## config.mk

```make
export PLATFORM = ihp-sg13g2
export DESIGN_NAME = mips_wb_trace_buffer
export DESIGN_NICKNAME = d
export VERILOG_FILES = /design/src/rtl/mips_trace_pkg.sv /design/src/rtl/wb_trace_fifo.sv /design/src/rtl/mips_wb_trace_buffer.sv
export SDC_FILE = /design/constraint.sdc
export NUM_CORES = 1
export LEC_CHECK = 0
export ABC_AREA = 1
export BUFFER_PORTS_ARGS = -buffer_cell sg13g2_buf_2
export CAP_MARGIN = 20
export CORE_ASPECT_RATIO = 0.5
export CORE_UTILIZATION = 61
export CTS_CLUSTER_DIAMETER = 120
export DETAILED_ROUTE_END_ITERATION = 8
export GPL_TIMING_DRIVEN = 1
export PLACE_DENSITY = 0.82
export REMOVE_ABC_BUFFERS = 1
export SYNTH_ARGS = -nofsm -noshare
export SYNTH_HDL_FRONTEND = slang
export SYNTH_SLANG_ARGS = --single-unit
```

## constraint.sdc

```tcl
create_clock -name clk -period 1.79 [get_ports clk]
set_clock_uncertainty 0.1 [all_clocks]
set_input_delay 0.4475 -clock clk [delete_from_list [all_inputs] [get_ports clk]]
set_output_delay 0.4475 -clock clk [all_outputs]
set_load 0.02 [all_outputs]
```

## src/rtl/mips_trace_pkg.sv

```systemverilog
`default_nettype none
// ============================================================================
// Package     : mips_trace_pkg
// Description : Shared constants and record layout for the MIPS32 write-back
//               commit-trace buffer.
// Revision    : 1.0  initial release
// ============================================================================
package mips_trace_pkg;

   localparam int REG_ADDR_W = 5;
   localparam logic [REG_ADDR_W-1:0] REG_ZERO = 5'd0;
   localparam int DROP_CNT_W = 16;

   // Record layout at the default widths (16-bit stamp, 32-bit data).
   localparam int TRC_CYC_W  = 16;
   localparam int TRC_DATA_W = 32;

   typedef struct packed {
      logic [TRC_CYC_W-1:0]  cycle;
      logic                  src;
      logic [REG_ADDR_W-1:0] addr;
      logic [TRC_DATA_W-1:0] data;
   } trace_rec_t;

   localparam int TRACE_REC_W = $bits(trace_rec_t);

   // Packed record width for arbitrary stamp/data widths.
   function automatic int trace_rec_width(input int cyc_w, input int data_w);
      return cyc_w + 1 + REG_ADDR_W + data_w;
   endfunction

endpackage : mips_trace_pkg
`default_nettype wire

```

## src/rtl/wb_trace_fifo.sv

```systemverilog
`default_nettype none
// ============================================================================
// Module      : wb_trace_fifo
// Description : Generic synchronous first-word-fall-through FIFO. A push into
//               a full FIFO is accepted only when a pop frees the slot in the
//               same cycle. While empty, rd_data holds the last popped word
//               (zero after reset or clear).
// Revision    : 1.0  initial release
// ============================================================================
module wb_trace_fifo #(
   parameter int WIDTH = 8,
   parameter int DEPTH = 16
) (
   input  logic                   clk,
   input  logic                   reset,
   input  logic                   clear,
   input  logic                   push,
   input  logic                   pop,
   input  logic [WIDTH-1:0]       wr_data,
   output logic [WIDTH-1:0]       rd_data,
   output logic [$clog2(DEPTH):0] count,
   output logic                   full,
   output logic                   empty
);

   localparam int PTR_W = $clog2(DEPTH);
   localparam logic [PTR_W:0] FULL_CNT = (PTR_W+1)'(DEPTH);

   logic [WIDTH-1:0] mem [DEPTH];
   logic [PTR_W-1:0] wr_ptr;
   logic [PTR_W-1:0] rd_ptr;
   logic [PTR_W:0]   cnt;
   logic [WIDTH-1:0] last_pop;
   logic             do_pop;
   logic             do_push;

   assign empty   = (cnt == '0);
   assign full    = (cnt == FULL_CNT);
   assign count   = cnt;
   assign do_pop  = pop && !empty && !clear;
   assign do_push = push && !clear && (!full || do_pop);
   assign rd_data = empty ? last_pop : mem[rd_ptr];

   // Storage array: written only on an accepted push, never reset.
   always_ff @(posedge clk) begin
      if (reset && do_push)
         mem[wr_ptr] <= wr_data;
   end

   // Pointers, occupancy and the hold register shown while empty.
   always_ff @(posedge clk) begin
      if (!reset || clear) begin
         wr_ptr   <= '0;
         rd_ptr   <= '0;
         cnt      <= '0;
         last_pop <= '0;
      end else begin
         if (do_push)
            wr_ptr <= wr_ptr + PTR_W'(1);
         if (do_pop) begin
            rd_ptr   <= rd_ptr + PTR_W'(1);
            last_pop <= mem[rd_ptr];
         end
         if (do_push && !do_pop)
            cnt <= cnt + (PTR_W+1)'(1);
         else if (do_pop && !do_push)
            cnt <= cnt - (PTR_W+1)'(1);
      end
   end

endmodule : wb_trace_fifo
`default_nettype wire

```

## src/rtl/mips_wb_trace_buffer.sv

```systemverilog
`default_nettype none
// ============================================================================
// Module      : mips_wb_trace_buffer
// Description : Passive commit-trace buffer on the MIPS32 write-back stage.
//               Captures retiring register writes with a cycle stamp into a
//               FWFT FIFO; records arriving while full are dropped and counted.
//               Optional macro WB_TRACE_FILTER_EN adds a per-register capture
//               mask input (reg_mask).
// Revision    : 1.0  initial release
// ============================================================================
module mips_wb_trace_buffer
   import mips_trace_pkg::*;
#(
   parameter int DEPTH  = 16,
   parameter int CYC_W  = 16,
   parameter int DATA_W = 32
) (
   input  logic                   clk,
   input  logic                   reset,
   input  logic                   en,
   input  logic                   clear,
`ifdef WB_TRACE_FILTER_EN
   input  logic [31:0]            reg_mask,
`endif
   input  logic                   wb_reg_write,
   input  logic [REG_ADDR_W-1:0]  wb_addr,
   input  logic [DATA_W-1:0]      wb_data,
   input  logic                   wb_mem_to_reg,
   output logic                   trc_valid,
   input  logic                   trc_ready,
   output logic [CYC_W-1:0]       trc_cycle,
   output logic [REG_ADDR_W-1:0]  trc_addr,
   output logic [DATA_W-1:0]      trc_data,
   output logic                   trc_src,
   output logic [$clog2(DEPTH):0] count,
   output logic                   overflow,
   output logic [DROP_CNT_W-1:0]  drop_cnt
);

   localparam int REC_W = trace_rec_width(CYC_W, DATA_W);

   logic [CYC_W-1:0] cycle_cnt;
   logic             capture;
   logic             reg_sel;
   logic             pop;
   logic             drop;
   logic             fifo_full;
   logic             fifo_empty;
   logic [REC_W-1:0] wr_rec;
   logic [REC_W-1:0] rd_rec;

`ifdef WB_TRACE_FILTER_EN
   assign reg_sel = reg_mask[wb_addr];
`else
   assign reg_sel = 1'b1;
`endif

   assign capture   = en && wb_reg_write && (wb_addr != REG_ZERO) && reg_sel;
   assign trc_valid = !fifo_empty;
   assign pop       = trc_valid && trc_ready;
   // A full FIFO still accepts the record when the head leaves this cycle.
   assign drop      = capture && fifo_full && !pop && !clear;
   assign wr_rec    = {cycle_cnt, wb_mem_to_reg, wb_addr, wb_data};
   assign {trc_cycle, trc_src, trc_addr, trc_data} = rd_rec;

   // Free-running stamp: advances on every enabled edge, wraps naturally.
   always_ff @(posedge clk) begin
      if (!reset || clear)
         cycle_cnt <= '0;
      else if (en)
         cycle_cnt <= cycle_cnt + CYC_W'(1);
   end

   // Drop accounting: sticky flag plus saturating counter.
   always_ff @(posedge clk) begin
      if (!reset || clear) begin
         overflow <= 1'b0;
         drop_cnt <= '0;
      end else if (drop) begin
         overflow <= 1'b1;
         if (drop_cnt != {DROP_CNT_W{1'b1}})
            drop_cnt <= drop_cnt + DROP_CNT_W'(1);
      end
   end

   wb_trace_fifo #(
      .WIDTH (REC_W),
      .DEPTH (DEPTH)
   ) u_fifo (
      .clk     (clk),
      .reset   (reset),
      .clear   (clear),
      .push    (capture),
      .pop     (pop),
      .wr_data (wr_rec),
      .rd_data (rd_rec),
      .count   (count),
      .full    (fifo_full),
      .empty   (fifo_empty)
   );

endmodule : mips_wb_trace_buffer
`default_nettype wire

```

Word-level counts from Yosys, hierarchy flattened
Memories as Yosys holds them, arrays and structs flattened. A register that Yosys moved wholly into a read port is not among the register bits.
Cells that the tools add are included.
{"block": "word_totals", "n_memories": 1, "input_bits": 44, "out_inout_bits": 77, "ramBits": 864, "reg_bits": 100}
{"memory": "u_fifo.mem", "words": 16, "width": 54, "rd": 1, "rd_clocked_by_memory_dff": 1, "write_ports": 1, "line": "wb_trace_fifo.sv:29", "rtl": "logic [WIDTH-1:0] mem [DEPTH];"}
{"block": "classes", "n_reduce_logical": 26, "n_addsub": 6, "n_eq_ne": 2, "n_mux": 7}
{"operator": "54-bit two-way mux", "count": 1}
{"operator": "16-bit by 1-bit adder with 16-bit output, second input constant", "count": 2}
{"operator": "16-bit inequality test, second input constant", "count": 1}
{"operator": "1-bit logical AND", "count": 13}
{"operator": "5-bit two-way mux", "count": 2}
{"operator": "4-bit by 1-bit adder with 4-bit output, second input constant", "count": 2}
{"operator": "4-bit two-way mux", "count": 2}
{"operator": "1-bit logical NOT", "count": 7}
{"operator": "5-bit by 1-bit adder with 5-bit output, second input constant", "count": 1}
{"operator": "5-bit == test, second input constant", "count": 1}
{"operator": "5-bit logical NOT", "count": 1}
{"operator": "5-bit nonzero test", "count": 1}
{"operator": "5-bit by 1-bit subtractor with 5-bit output, second input constant", "count": 1}
{"operator": "1-bit logical OR", "count": 2}
{"operator": "1-bit two-way mux", "count": 2}
{"operator": "2-bit AND reduction", "count": 1}
{"operator": "2-bit nonzero test", "count": 1}

Depth between registers and ports, before layout
Gate-level depths: netlist of run 1.
{"block": "logic_depth", "word_depth": 11, "depth_mapped": 16, "ltp_nobuf": 14}

Cells and area by module
From an unflattened synthesis of run 1, not the netlist that was laid out.
{"block": "unflattened", "cells_unflattened": 5398, "hier_area_um2": 84665.2}
{"mod": "wb_trace_fifo", "area_each_um2": 81428.3, "cells_each": 5184, "n_inst": 1}
{"mod": "mips_wb_trace_buffer", "area_each_um2": 3236.9, "cells_each": 214, "n_inst": 1}

Worst setup path after synthesis of run 1
OpenSTA, ideal clock, no wires.
{"block": "synth_timing", "path_kind": "register to output", "start": "reg (tool-made name)", "end": "out trc_cycle[1]", "stages_incl_launch_ff": 11, "path_slack_ns": 0.084, "t_arrival_ns": 1.158, "required_time_ns": 1.242, "cell_sequence": "dfrbpq_1 -> buf_1 -> buf_2 -> buf_2 -> buf_1 -> buf_1 -> nand3_1 -> nand3_1 -> nand3_1 -> nand2_1 -> a21oi_1"}
{"element": "end: declaration", "line": "mips_wb_trace_buffer.sv:31", "rtl": "output logic [CYC_W-1:0] trc_cycle,"}

==> results of run 1 <==
==> per-stage QoR <==
step / setup slack [ns] / TNS [ns] / cells / area, um2 / hold WS (ns)
finish: -0.778 / -92.65 / 7258 / 117000 / 0.145
global placement: -0.480 / -334.00 / 6911 / 100000 / 0.173
detailed placement: -0.570 / -358.55 / 6917 / 100000 / 0.179
CTS: -0.585 / -34.17 / 7223 / 112000 / 0.0493
floorplan: -13.25 / -3289.30 / 5804 / 86500 / 0.159
global route: -0.917 / -73.73 / 7257 / 117000 / 0.0853
==> sequential cells by signal, summed over array words and instances (netlist names), named ones only <==
register / flops
cycle_cnt: 16
u_fifo.mem: 864
u_fifo.wr_ptr: 4
drop_cnt: 16
overflow: 1
u_fifo.last_pop: 54
u_fifo.rd_ptr: 4
u_fifo.count: 5
==> worst register-to-register path: cells and delay by family (launching register included) <==
family / cells / stage delay (ns)
buffers and inverters: 18 / 1.39
AOI/OAI and AO/OA: 4 / 0.48
DFF: 1 / 0.26
and+or+nand+nor: 2 / 0.09
==> final cells by class <==
type                            count  area [um2]  share of cell area (%)
Tie cell                          968        7030                    5.99
Clock buffer                      177        8030                    6.85
Sequential cell                   968       47400                    40.5
Multi-Input combinational cell   3487       31000                    26.5
Antenna cell                        1        5.44                 0.00464
Timing Repair Buffer             1276       21600                    18.4
Inverter                          381        2130                    1.82
==> path summary, 6_finish.rpt <==
path	start	end	slack, ns
worst max-delay path	register	trc_data[8]	-0.78
worst min-delay path	wb_data[21]	u_fifo.mem[3][21]	0.15
worst max register to register	register	u_fifo.last_pop[47]	-0.65
worst min register to register	u_fifo.mem[6][10]	u_fifo.mem[6][10]	0.19
==> report_power, final <==
group          internal [mW]  switching, mW  total [mW]
clock                   14.4           8.07        22.5
combinational          0.995           1.80        2.80
sequential              29.7          0.153        29.8
total                   45.1           10.0        55.1
==> synthesized netlist by cell type (all sizes together) <==
library cell  count  area share [%]
o21ai          1307              14
nand2          1073             9.3
dfrbpq          968              57
buf             499             5.1
a21oi           381             4.1
inv             381             2.5
nand3           351             3.8
nor2            186             1.6
nand2b           67            0.73
mux2             48             1.0
a22oi            29            0.38
nor3             26            0.32
nor2b             7           0.076
nand4             6           0.078
xnor2             3           0.052
xor2              2           0.035
and2              1           0.011
tiehi             1          0.0087
==> per-layer routing <==
metal	wire length, um	global-route usage (%)
Metal5	3140	0.0571
Metal4	73600	4.65
Metal3	113000	26.3
Metal2	125000	46.9
==> logic make-up after synthesis <==
kind of cell | Yosys count | synth area share, %
buf+inv | 880 | 7.60
mux | 48 | 1.04
other cells | 1 | 0.00867
simple gates | 1717 | 16.0
compound gates | 1717 | 18.7
xor+xnor | 5 | 0.0867
flops | 968 | 56.6
==> cells in the final DEF (no fill, tap or decap), drive strengths merged <==
master	netlist	final
dfrbpq	968	968
buf	499	1453
nor2b	7	7
o21ai	1307	1307
a21oi	381	381
xor2	2	2
nor2	186	186
nand2b	67	67
nand3	351	351
inv	381	381
nor3	26	26
antennanp	0	1
and2	1	1
tiehi	1	968
nand4	6	6
xnor2	3	3
nand2	1073	1073
mux2	48	48
a22oi	29	29
==> what timing repair did <==
item | in CTS | in global routing
resized for setup | 327 | 542
pin swaps | 109 | 230
endpoints found under the setup margin | 190 | 992
setup buffers | 132 | 104
==> impl_results.md, run 1 <==
- Minimum clock period: 2.57 ns
- Min-Delay Path Class: primary input to register
- F_max: 389 MHz
- TritonCTS buffer count: 170
- Slew margin rel.: between 80% and 90%
- Final ANT Viol Nets: 0
- Tap cells: 0
- Cell area after synthesis: 83800 um2
- Yosys cell types: 28
- DR vias: ~56000
- Power per standard cell area: 470 nW/um2
- Latest clock arrival within the worst-skew pair: roughly 0.42 ns
- Largest net degree at the start of global routing: 17
- Slowest Stage Delay on Critical Path: between 0.2 and 0.3 ns
- Hold-fix buffers at CTS: 0
- Nets@finish: 7296
- Synthesized netlist cell count: about 5300
- Fillers: 2631
- First-pass GRT wire length: approximately 370000 um
- Die W: 559 um
- RSZ-0062 raised after global routing: true
- Fin worst setup slack: -0.778 ns
- Routability cong.: 0.479
- Die H: 297 um
- Avg Cell Area, Syn: 15.7 um2
- Buf+Inv Stages, Crit Path: 8
- Fin. Hold Viols: 0
- CP delay by family, top: buffers and inverters
- Sequential-to-total area share from yosys stat: 56.6%
- Congestion Overflow GR: 0
- Final Slew Violations: 0
- Clock sinks: 968
- Crit Path Max Fanout: 8
- Tcrit/Tclk final: 143%
- Hold Path Depth: 3
- Critical Path Start Type: register
- Pwr Total: 55.1 mW
- IO buf count: 120
- Failing checks: max-fanout violations, negative setup slack
- Via-to-Cell Ratio: 7.70
- Post-DP HPWL: 144000 um
- Initial antenna violation count: 0
- Synthesis-to-layout area growth: 40.0%
- Final core utilization: 87.1%
- Status: finished with violations
- CTS tree: done
- Total routed wirelength: 315000 um
- CTS H-tree lvls: 5
- Most used cell, CP: buf_16
- Yosys reg bits: approximately 970
- Slew @ Worst Pin: between 0.4 and 0.5 ns
- # DRC: 0
- Critical Path AT: 2.02 ns
- Levels on crit path: 13
- Max-fanout violation count: 1
- Starting Density: 62.2%
- VDD IR max: 0.0165 V
- Die area: 166000 um2
- Max cap viols: 0
- # rows: ~70
- Critical Path, Cell by Cell: buf_8 > buf_16 > buf_8 > buf_16 > buf_16 > buf_16 > buf_16 > o21ai_1 > nand3_1 > nand3_1 > nand2_2 > mux2_1 > buf_8
- Clock Path Buffers: 4
- # IOs: 121
- Yosys warning total: 1
- Worst EP required: 1.24 ns
- Leakage: ~2500 nW
- Final setup fails: 811
- DRT Pass-1 Iters: 6
- Worst-path clk slew: 0.03 ns
- Core Region: 135000 um2
- Clock Tree Root: buf_16
- Total track usage: roughly a fifth
- Setup CP Type: register to output pin
- R2R cell count: 24
- Crit-path slowest cell: dfrbpq_2
- Initial drt markers: approximately 9200
- Drt wl/cell: 43.4 um
- Share of cells above drive strength 1: 17.8%
- Vias in the first global route: around 47000
- CP Capture Type: output pin
No activity file was read; power rests on OpenSTA's default activity.
==> inputs of run 2 (changes only) <==
--- a/config.mk
+++ b/config.mk
@@ -8,12 +8,14 @@
 export ABC_AREA = 1
 export BUFFER_PORTS_ARGS = -buffer_cell sg13g2_buf_2
 export CAP_MARGIN = 20
-export CORE_ASPECT_RATIO = 0.5
+export CORE_ASPECT_RATIO = 0.9
 export CORE_UTILIZATION = 61
 export CTS_CLUSTER_DIAMETER = 120
 export DETAILED_ROUTE_END_ITERATION = 8
 export GPL_TIMING_DRIVEN = 1
+export HOLD_SLACK_MARGIN = 0.15
 export PLACE_DENSITY = 0.82
+export RECOVER_POWER = 100
 export REMOVE_ABC_BUFFERS = 1
 export SYNTH_ARGS = -nofsm -noshare
 export SYNTH_HDL_FRONTEND = slang
==> impl_results.md, run 2 (same netlist as run 1, synthesis figures left out) <==
- Min-Delay Path Class: register to register
- Switch share: 17.1%
- Fin. Hold Viols: 0
- # rows: 92
- Ant. Diodes: 0
- Die H: 387 um
- Power per standard cell area: 465 nW/um2
- Drt wl/cell: approximately 38 um
- Largest net degree at the start of global routing: 17
- Setup CP Type: register to output pin
- Place WS: -0.906 ns
- Max cap viols: 0
- Latest clock arrival within the worst-skew pair: 0.41 ns
- Slew @ Worst Pin: 0.327 ns
- Congestion Overflow GR: 0
- Critical Path Start Type: register
- Leakage: 2430 nW
- RR Endpoint: u_fifo.last_pop[35]
- Crit-path slowest cell: dfrbpq_2
- Fin worst setup slack: -0.760 ns
- Combinational Power Share: 4.9%
- Via-to-Cell Ratio: 7.19
- TritonCTS buffer count: 170
- Final Slew Violations: 0
- Crit Path Max Fanout: 6
- CTS H-tree lvls: 5
- Hold slack final: 0.187 ns
- Metal3 routed WL: 99500 um
- Final setup fails: 882
- CP Capture Type: output pin
- Most used cell, CP: buf_2
- Starting Density: between 60% and 70%
- Post-route cell area: 117000 um2
- # DRC: 0
- Pwr Total: 54.4 mW
- Slowest Stage Delay on Critical Path: ~0.22 ns
- Worst EP required: roughly 1.2 ns
- Core Region: 136000 um2
- Max FFs per register: 864
- Initial drt markers: between 6000 and 7000
- Critical Path AT: 2.00 ns
- Most frequent cells in the layout: o21ai_1, nand2_1, tiehi
- Slew margin rel.: 87.0%
- IO buf count: 120
- Placed instance area: 103000 um2
- R2R cell count: 26
- Hold Path Depth: 2
- Status: finished with violations
- CTS tree: done
- Worst Hold Endpoint: u_fifo.mem[11][19]
- Post-DP HPWL: 140000 um
- Final core utilization: a little under nine tenths
- Vias in the first global route: 46100
- Register with the most flip-flops: u_fifo.mem
- Worst hold start: u_fifo.mem[11][19]
- Fillers: 3612
- Total routed wirelength: approximately 280000 um
- Worst-path clk slew: 0.02 ns
- VDD IR max: 0.0107 V
- Final ANT Viol Nets: 0
- DR WL Metal4: 52000 um
- Net switching power: 9.29 mW
- Max-fanout violation count: 1
- DRT Pass-1 Iters: 6
- Power share of the sequential group: 54.8%
- Internal power: about 45 mW
- First-pass GRT wire length: 364000 um
- DR vias: between 50000 and 60000
- Failing checks: max-fanout violations, negative setup slack
- Commonest non-fill, non-tap cell in the layout: o21ai_1
- Nets@finish: 7311
- Clock Tree Root: buf_16
- Share of cells above drive strength 1: 16.0%
- RSZ-0062 raised after global routing: true
- Total track usage: a little under a fifth
- # IOs: ~120
- Reg2reg setup slack: -0.62 ns
- Tap cells: 0
- Critical Path, Cell by Cell: buf_8 > buf_16 > buf_2 > buf_2 > a21oi_2 > o21ai_1 > nand3_1 > nand3_1 > o21ai_1 > buf_2 > mux2_1 > buf_8
- Routability cong.: ~0.47
- Clk network pwr share: ~40%
- Die area: 164000 um2
- Die W: ~430 um
- F_max: 392 MHz
- Initial antenna violation count: 0
- Tcrit/Tclk final: 142%
- Synthesis-to-layout area growth: 39.6%
- Wl on Metal2: 126000 um
- Clock Path Buffers: 4
- Clock sinks: between 900 and 1000
- Top flop regs: u_fifo.mem: 864 flops, u_fifo.last_pop: 54 flops
- Minimum clock period: 2.55 ns
## run 2: cell types whose count changed in the layout (fill, tap and decap cells not counted), moves of 2 or more
cell	before	now
buf_2	232	209
dfrbpq_2	8	5
dfrbpq_1	960	963
nand2_2	105	43
buf_4	128	56
nand2_1	968	1030
dlygate4sd3_1	0	4
a21oi_2	115	121
inv_2	8	6
buf_1	437	514
a21oi_1	266	260
buf_8	335	371
buf_16	321	313
## run 2: power by group through the flow
stage / sequential [mW] / clock [mW] / combinational [mW]
2_1_floorplan: 30.0 / 0 / 1.20
3_3_place_gp: 30.0 / 0 / 1.85
3_5_place_dp: 30.0 / 0 / 1.90
4_1_cts: 29.8 / 21.2 / 2.32
5_1_grt: 29.8 / 22.4 / 2.86
6_report: 29.8 / 21.9 / 2.69
## run 2: how the worst max path moves through the flow
stage	depth (start not counted)	slack [ns]	to
2_1_floorplan	6	-13.25	trc_addr[1]
3_3_place_gp	14	-0.56	u_fifo.mem[4][33]
3_5_place_dp	15	-0.91	u_fifo.mem[4][47]
4_1_cts	13	-0.61	trc_data[14]
5_1_grt	12	-0.88	trc_cycle[9]
6_report	12	-0.76	trc_cycle[9]
## run 2: cell type report
cell class | count | area (um2) | area share [%]
Inverter | 381 | 2130 | 1.82
Timing Repair Buffer | 1291 | 21400 | 18.3
Multi-Input combinational cell | 3487 | 30800 | 26.4
Tie cell | 968 | 7030 | 6.01
Clock buffer | 177 | 8030 | 6.87
Sequential cell | 968 | 47400 | 40.6
## run 2: worst max-delay path: cells and delay by family (launching register included)
kind | cells | cell delay [ns]
buffers and inverters | 6 | 0.68
AOI/OAI and AO/OA | 3 | 0.32
and+or+nand+nor | 2 | 0.24
DFF | 1 | 0.22
muxes | 1 | 0.16
## run 2: stage by stage
stage	setup TNS, ns	cells
after global placement	-320.11	6894
final	-148.68	7272
after floorplan	-3289.30	5804
after detailed placement	-399.01	6906
after global routing	-160.36	7272
after CTS	-32.27	7248
## run 2: what timing repair did
action	CTS	global route
hold buffers	4	0
hold endpoints to repair	4	0
setup buffers	172	124
gates resized for setup	349	279
pin swaps	161	225
setup endpoints to repair	583	771
## run 2: layer usage
metal   GRT usage, %  share of wire (%)
Metal2          48.9                 45
Metal3          24.5                 36
Metal4          4.58                 19
Metal5        0.0778               0.31
==> inputs of run 3 (changes only) <==
--- a/config.mk
+++ b/config.mk
@@ -9,14 +9,16 @@
 export BUFFER_PORTS_ARGS = -buffer_cell sg13g2_buf_2
 export CAP_MARGIN = 20
 export CORE_ASPECT_RATIO = 0.9
-export CORE_UTILIZATION = 61
+export CORE_UTILIZATION = 60
 export CTS_CLUSTER_DIAMETER = 120
 export DETAILED_ROUTE_END_ITERATION = 8
 export GPL_TIMING_DRIVEN = 1
 export HOLD_SLACK_MARGIN = 0.15
-export PLACE_DENSITY = 0.82
+export PLACE_DENSITY = 0.81
 export RECOVER_POWER = 100
 export REMOVE_ABC_BUFFERS = 1
 export SYNTH_ARGS = -nofsm -noshare
 export SYNTH_HDL_FRONTEND = slang
+export SYNTH_HIERARCHICAL = 1
 export SYNTH_SLANG_ARGS = --single-unit
+export TNS_END_PERCENT = 30
==> impl_results.md, run 3 <==
- Status: finished with violations
- Failing checks: max-fanout violations, negative setup slack
- Power share of the sequential group: 54.9%
- Starting Density: between 60 and 70%
- Tcrit/Tclk final: 142%
- Share of cells above drive strength 1: between 15 and 20%
- Final setup fails: between 900 and 1000
- Synthesis-to-layout area growth: 40.1%
- Yosys cell types: 29
- Slew @ Worst Pin: 0.411 ns
- Leakage: 2640 nW
- Commonest cells post-synth: o21ai_1, nand2_1, dfrbpq_1, nand3_1, inv_1
- Most common cell in the netlist: o21ai_1
- Metal3 routed WL: approximately 110000 um
- Total track usage: 18.2%
- VDD IR max: 0.0189 V
- # DRC: 0
- Clock Path Buffers: 4
- Storage element area: 47400 um2
- Switch share: 17.3%
- Tap cells: 0
- Main synth FF type: dfrbpq_1
- Pwr Total: 54.2 mW
- DR vias: roughly 55000
- CTS tree: done
- Max FFs per register: 864
- Initial antenna violation count: 0
- Clk network pwr share: 40.9%
- Register with the most flip-flops: u_fifo/mem
- Ant. Diodes: 0
- CTS H-tree lvls: 5
- Largest net degree at the start of global routing: 17
- Top flop regs: u_fifo/mem: 864 flops, u_fifo/last_pop: 54 flops
- Sequential-to-total area share from yosys stat: 56.0%
- Fillers: 3389
- Die W: approximately 430 um
- Final Slew Violations: 0
- Drt wl/cell: 40.3 um
- Critical Path Start Type: register
- Commonest non-fill, non-tap cell in the layout: o21ai_1
- Synth top area share: 56.0%
- Yosys warning total: 4
- Final core utilization: 85.3%
- # IOs: 121
- Crit Path Max Fanout: 8
- Yosys reg bits: 968
- Nets@finish: roughly 7500
- TritonCTS buffer count: 170
- Critical Path AT: 2.72 ns
- Internal power: roughly 45 mW
- Fin. Hold Viols: 0
- Max cap viols: 0
- Placed cells: 7009
- Final ANT Viol Nets: 0
- # rows: between 90 and 100
- Die H: 391 um
- Worst-path clk slew: 0.03 ns
- Worst EP required: just under 2 ns
- Setup CP Type: register to register
- Wl on Metal2: 125000 um
- Vias in the first global route: 47000
- IO buf count: 120
- Latest clock arrival within the worst-skew pair: 0.42 ns
- Area taken by multi-input logic gates: 31900 um2
- DRT Pass-1 Iters: 6
- Max-fanout violation count: 1
- Slew margin rel.: 83.6%
- Finished Layout Cells: 7437
- Most frequent cells in the layout: o21ai_1, nand2_1, tiehi
- F_max: 392 MHz
- Combinational Power Share: 4.2%
- Cell area after synthesis: roughly 85000 um2
- Clock Tree Root: buf_16
- CP Capture Type: register
- First-pass GRT wire length: between 300000 and 400000 um
- Final TNS setup: -285.12 ns
- Routability cong.: around 0.48
- RSZ-0062 raised after global routing: true
- Minimum clock period: ~2.5 ns
- Congestion Overflow GR: 0
- Die area: 169000 um2
- Synthesized netlist cell count: 5398
- Initial drt markers: 7849
- Min-Delay Path Class: register to register
- Fin worst setup slack: -0.760 ns
- Clock sinks: 968
- Post-DP HPWL: 139000 um
- Total routed wirelength: 300000 um
- Leading area contributor after synthesis: dfrbpq_1
- Via-to-Cell Ratio: 7.38
- Core Region: 139000 um2
- Power per standard cell area: 457 nW/um2
- Avg Cell Area, Syn: 15.7 um2
- Net switching power: 9.35 mW
- Synth area leaders: dfrbpq_1, o21ai_1, nand2_1
- DR WL Metal4: 65200 um
run 3: what timing repair did:
action                                  in CTS  in global routing
hold buffers                                10                  6
pin swaps                                  141                180
hold endpoints to repair                    17                 17
setup buffers                              215                123
gates resized for setup                    480                392
endpoints found under the setup margin     583                997
run 3: worst max-delay path: stages (launching register included):
cell,delay [ns]
dfrbpq_2,0.25
inv_4,0.07
buf_8,0.09
buf_16,0.09
buf_8,0.09
buf_2,0.12
nand2_1,0.07
nand3_1,0.13
nand3_1,0.08
nand3_1,0.11
nand2_2,0.08
buf_1,0.10
buf_1,0.07
buf_1,0.07
buf_1,0.07
buf_1,0.07
buf_1,0.07
buf_1,0.07
buf_1,0.06
buf_1,0.06
buf_1,0.06
buf_1,0.06
buf_1,0.07
buf_1,0.06
buf_1,0.07
buf_1,0.09
a21oi_2,0.07
run 3: logic make-up after synthesis:
group	share of synthesized area (%)
AOI/OAI and AO/OA	17.0
xor gates and xnor gates	0.189
buffers and inverters	7.74
DFF	56.0
muxes	0.922
other	0.0171
and+or+nand+nor	18.1
run 3: layout make-up:
| class | count | area share (%) |
|---|---|---|
| Sequential cell | 968 | 40.0 |
| Multi-Input combinational cell | 3559 | 26.9 |
| Tie cell | 968 | 5.92 |
| Clock buffer | 177 | 6.77 |
| Timing Repair Buffer | 1364 | 18.6 |
| Inverter | 401 | 1.87 |
run 3: worst paths after layout:
| check | slack (ns) | cells past startpoint | end | from |
|---|---|---|---|---|
| setup / recovery | -0.76 | 26 | u_fifo/last_pop[26] | register |
| setup reg to reg | -0.76 | 26 | u_fifo/last_pop[26] | register |
| hold / removal | 0.19 | 2 | u_fifo/mem[13][43] | u_fifo/mem[13][43] |
| hold reg to reg | 0.19 | 2 | u_fifo/mem[13][43] | u_fifo/mem[13][43] |
run 3: through the flow:
stage / hold WS, ns / area (um2) / setup slack [ns]
6_report: 0.186 / 119000 / -0.760
5_1_grt: 0.132 / 119000 / -0.954
4_1_cts: 0.155 / 115000 / -0.474
3_5_place_dp: 0.178 / 101000 / -0.557
3_3_place_gp: 0.173 / 101000 / -0.462
2_1_floorplan: 0.159 / 87300 / -10.21
run 3: power groups by stage:
stage | combinational (mW) | sequential, mW | clock, mW
CTS | 1.91 | 29.7 | 21.3
global route | 2.42 | 29.8 | 22.6
floorplan | 0.920 | 29.9 | 0
global placement | 1.38 | 29.9 | 0
detailed placement | 1.42 | 30.0 | 0
finish | 2.27 | 29.8 | 22.2
run 3: per-layer routing:
metal   track usage (%)  part of all wire (%)
Metal2             45.7                    42
Metal3             25.0                    36
Metal4             4.19                    22
Metal5            0.152                   1.1
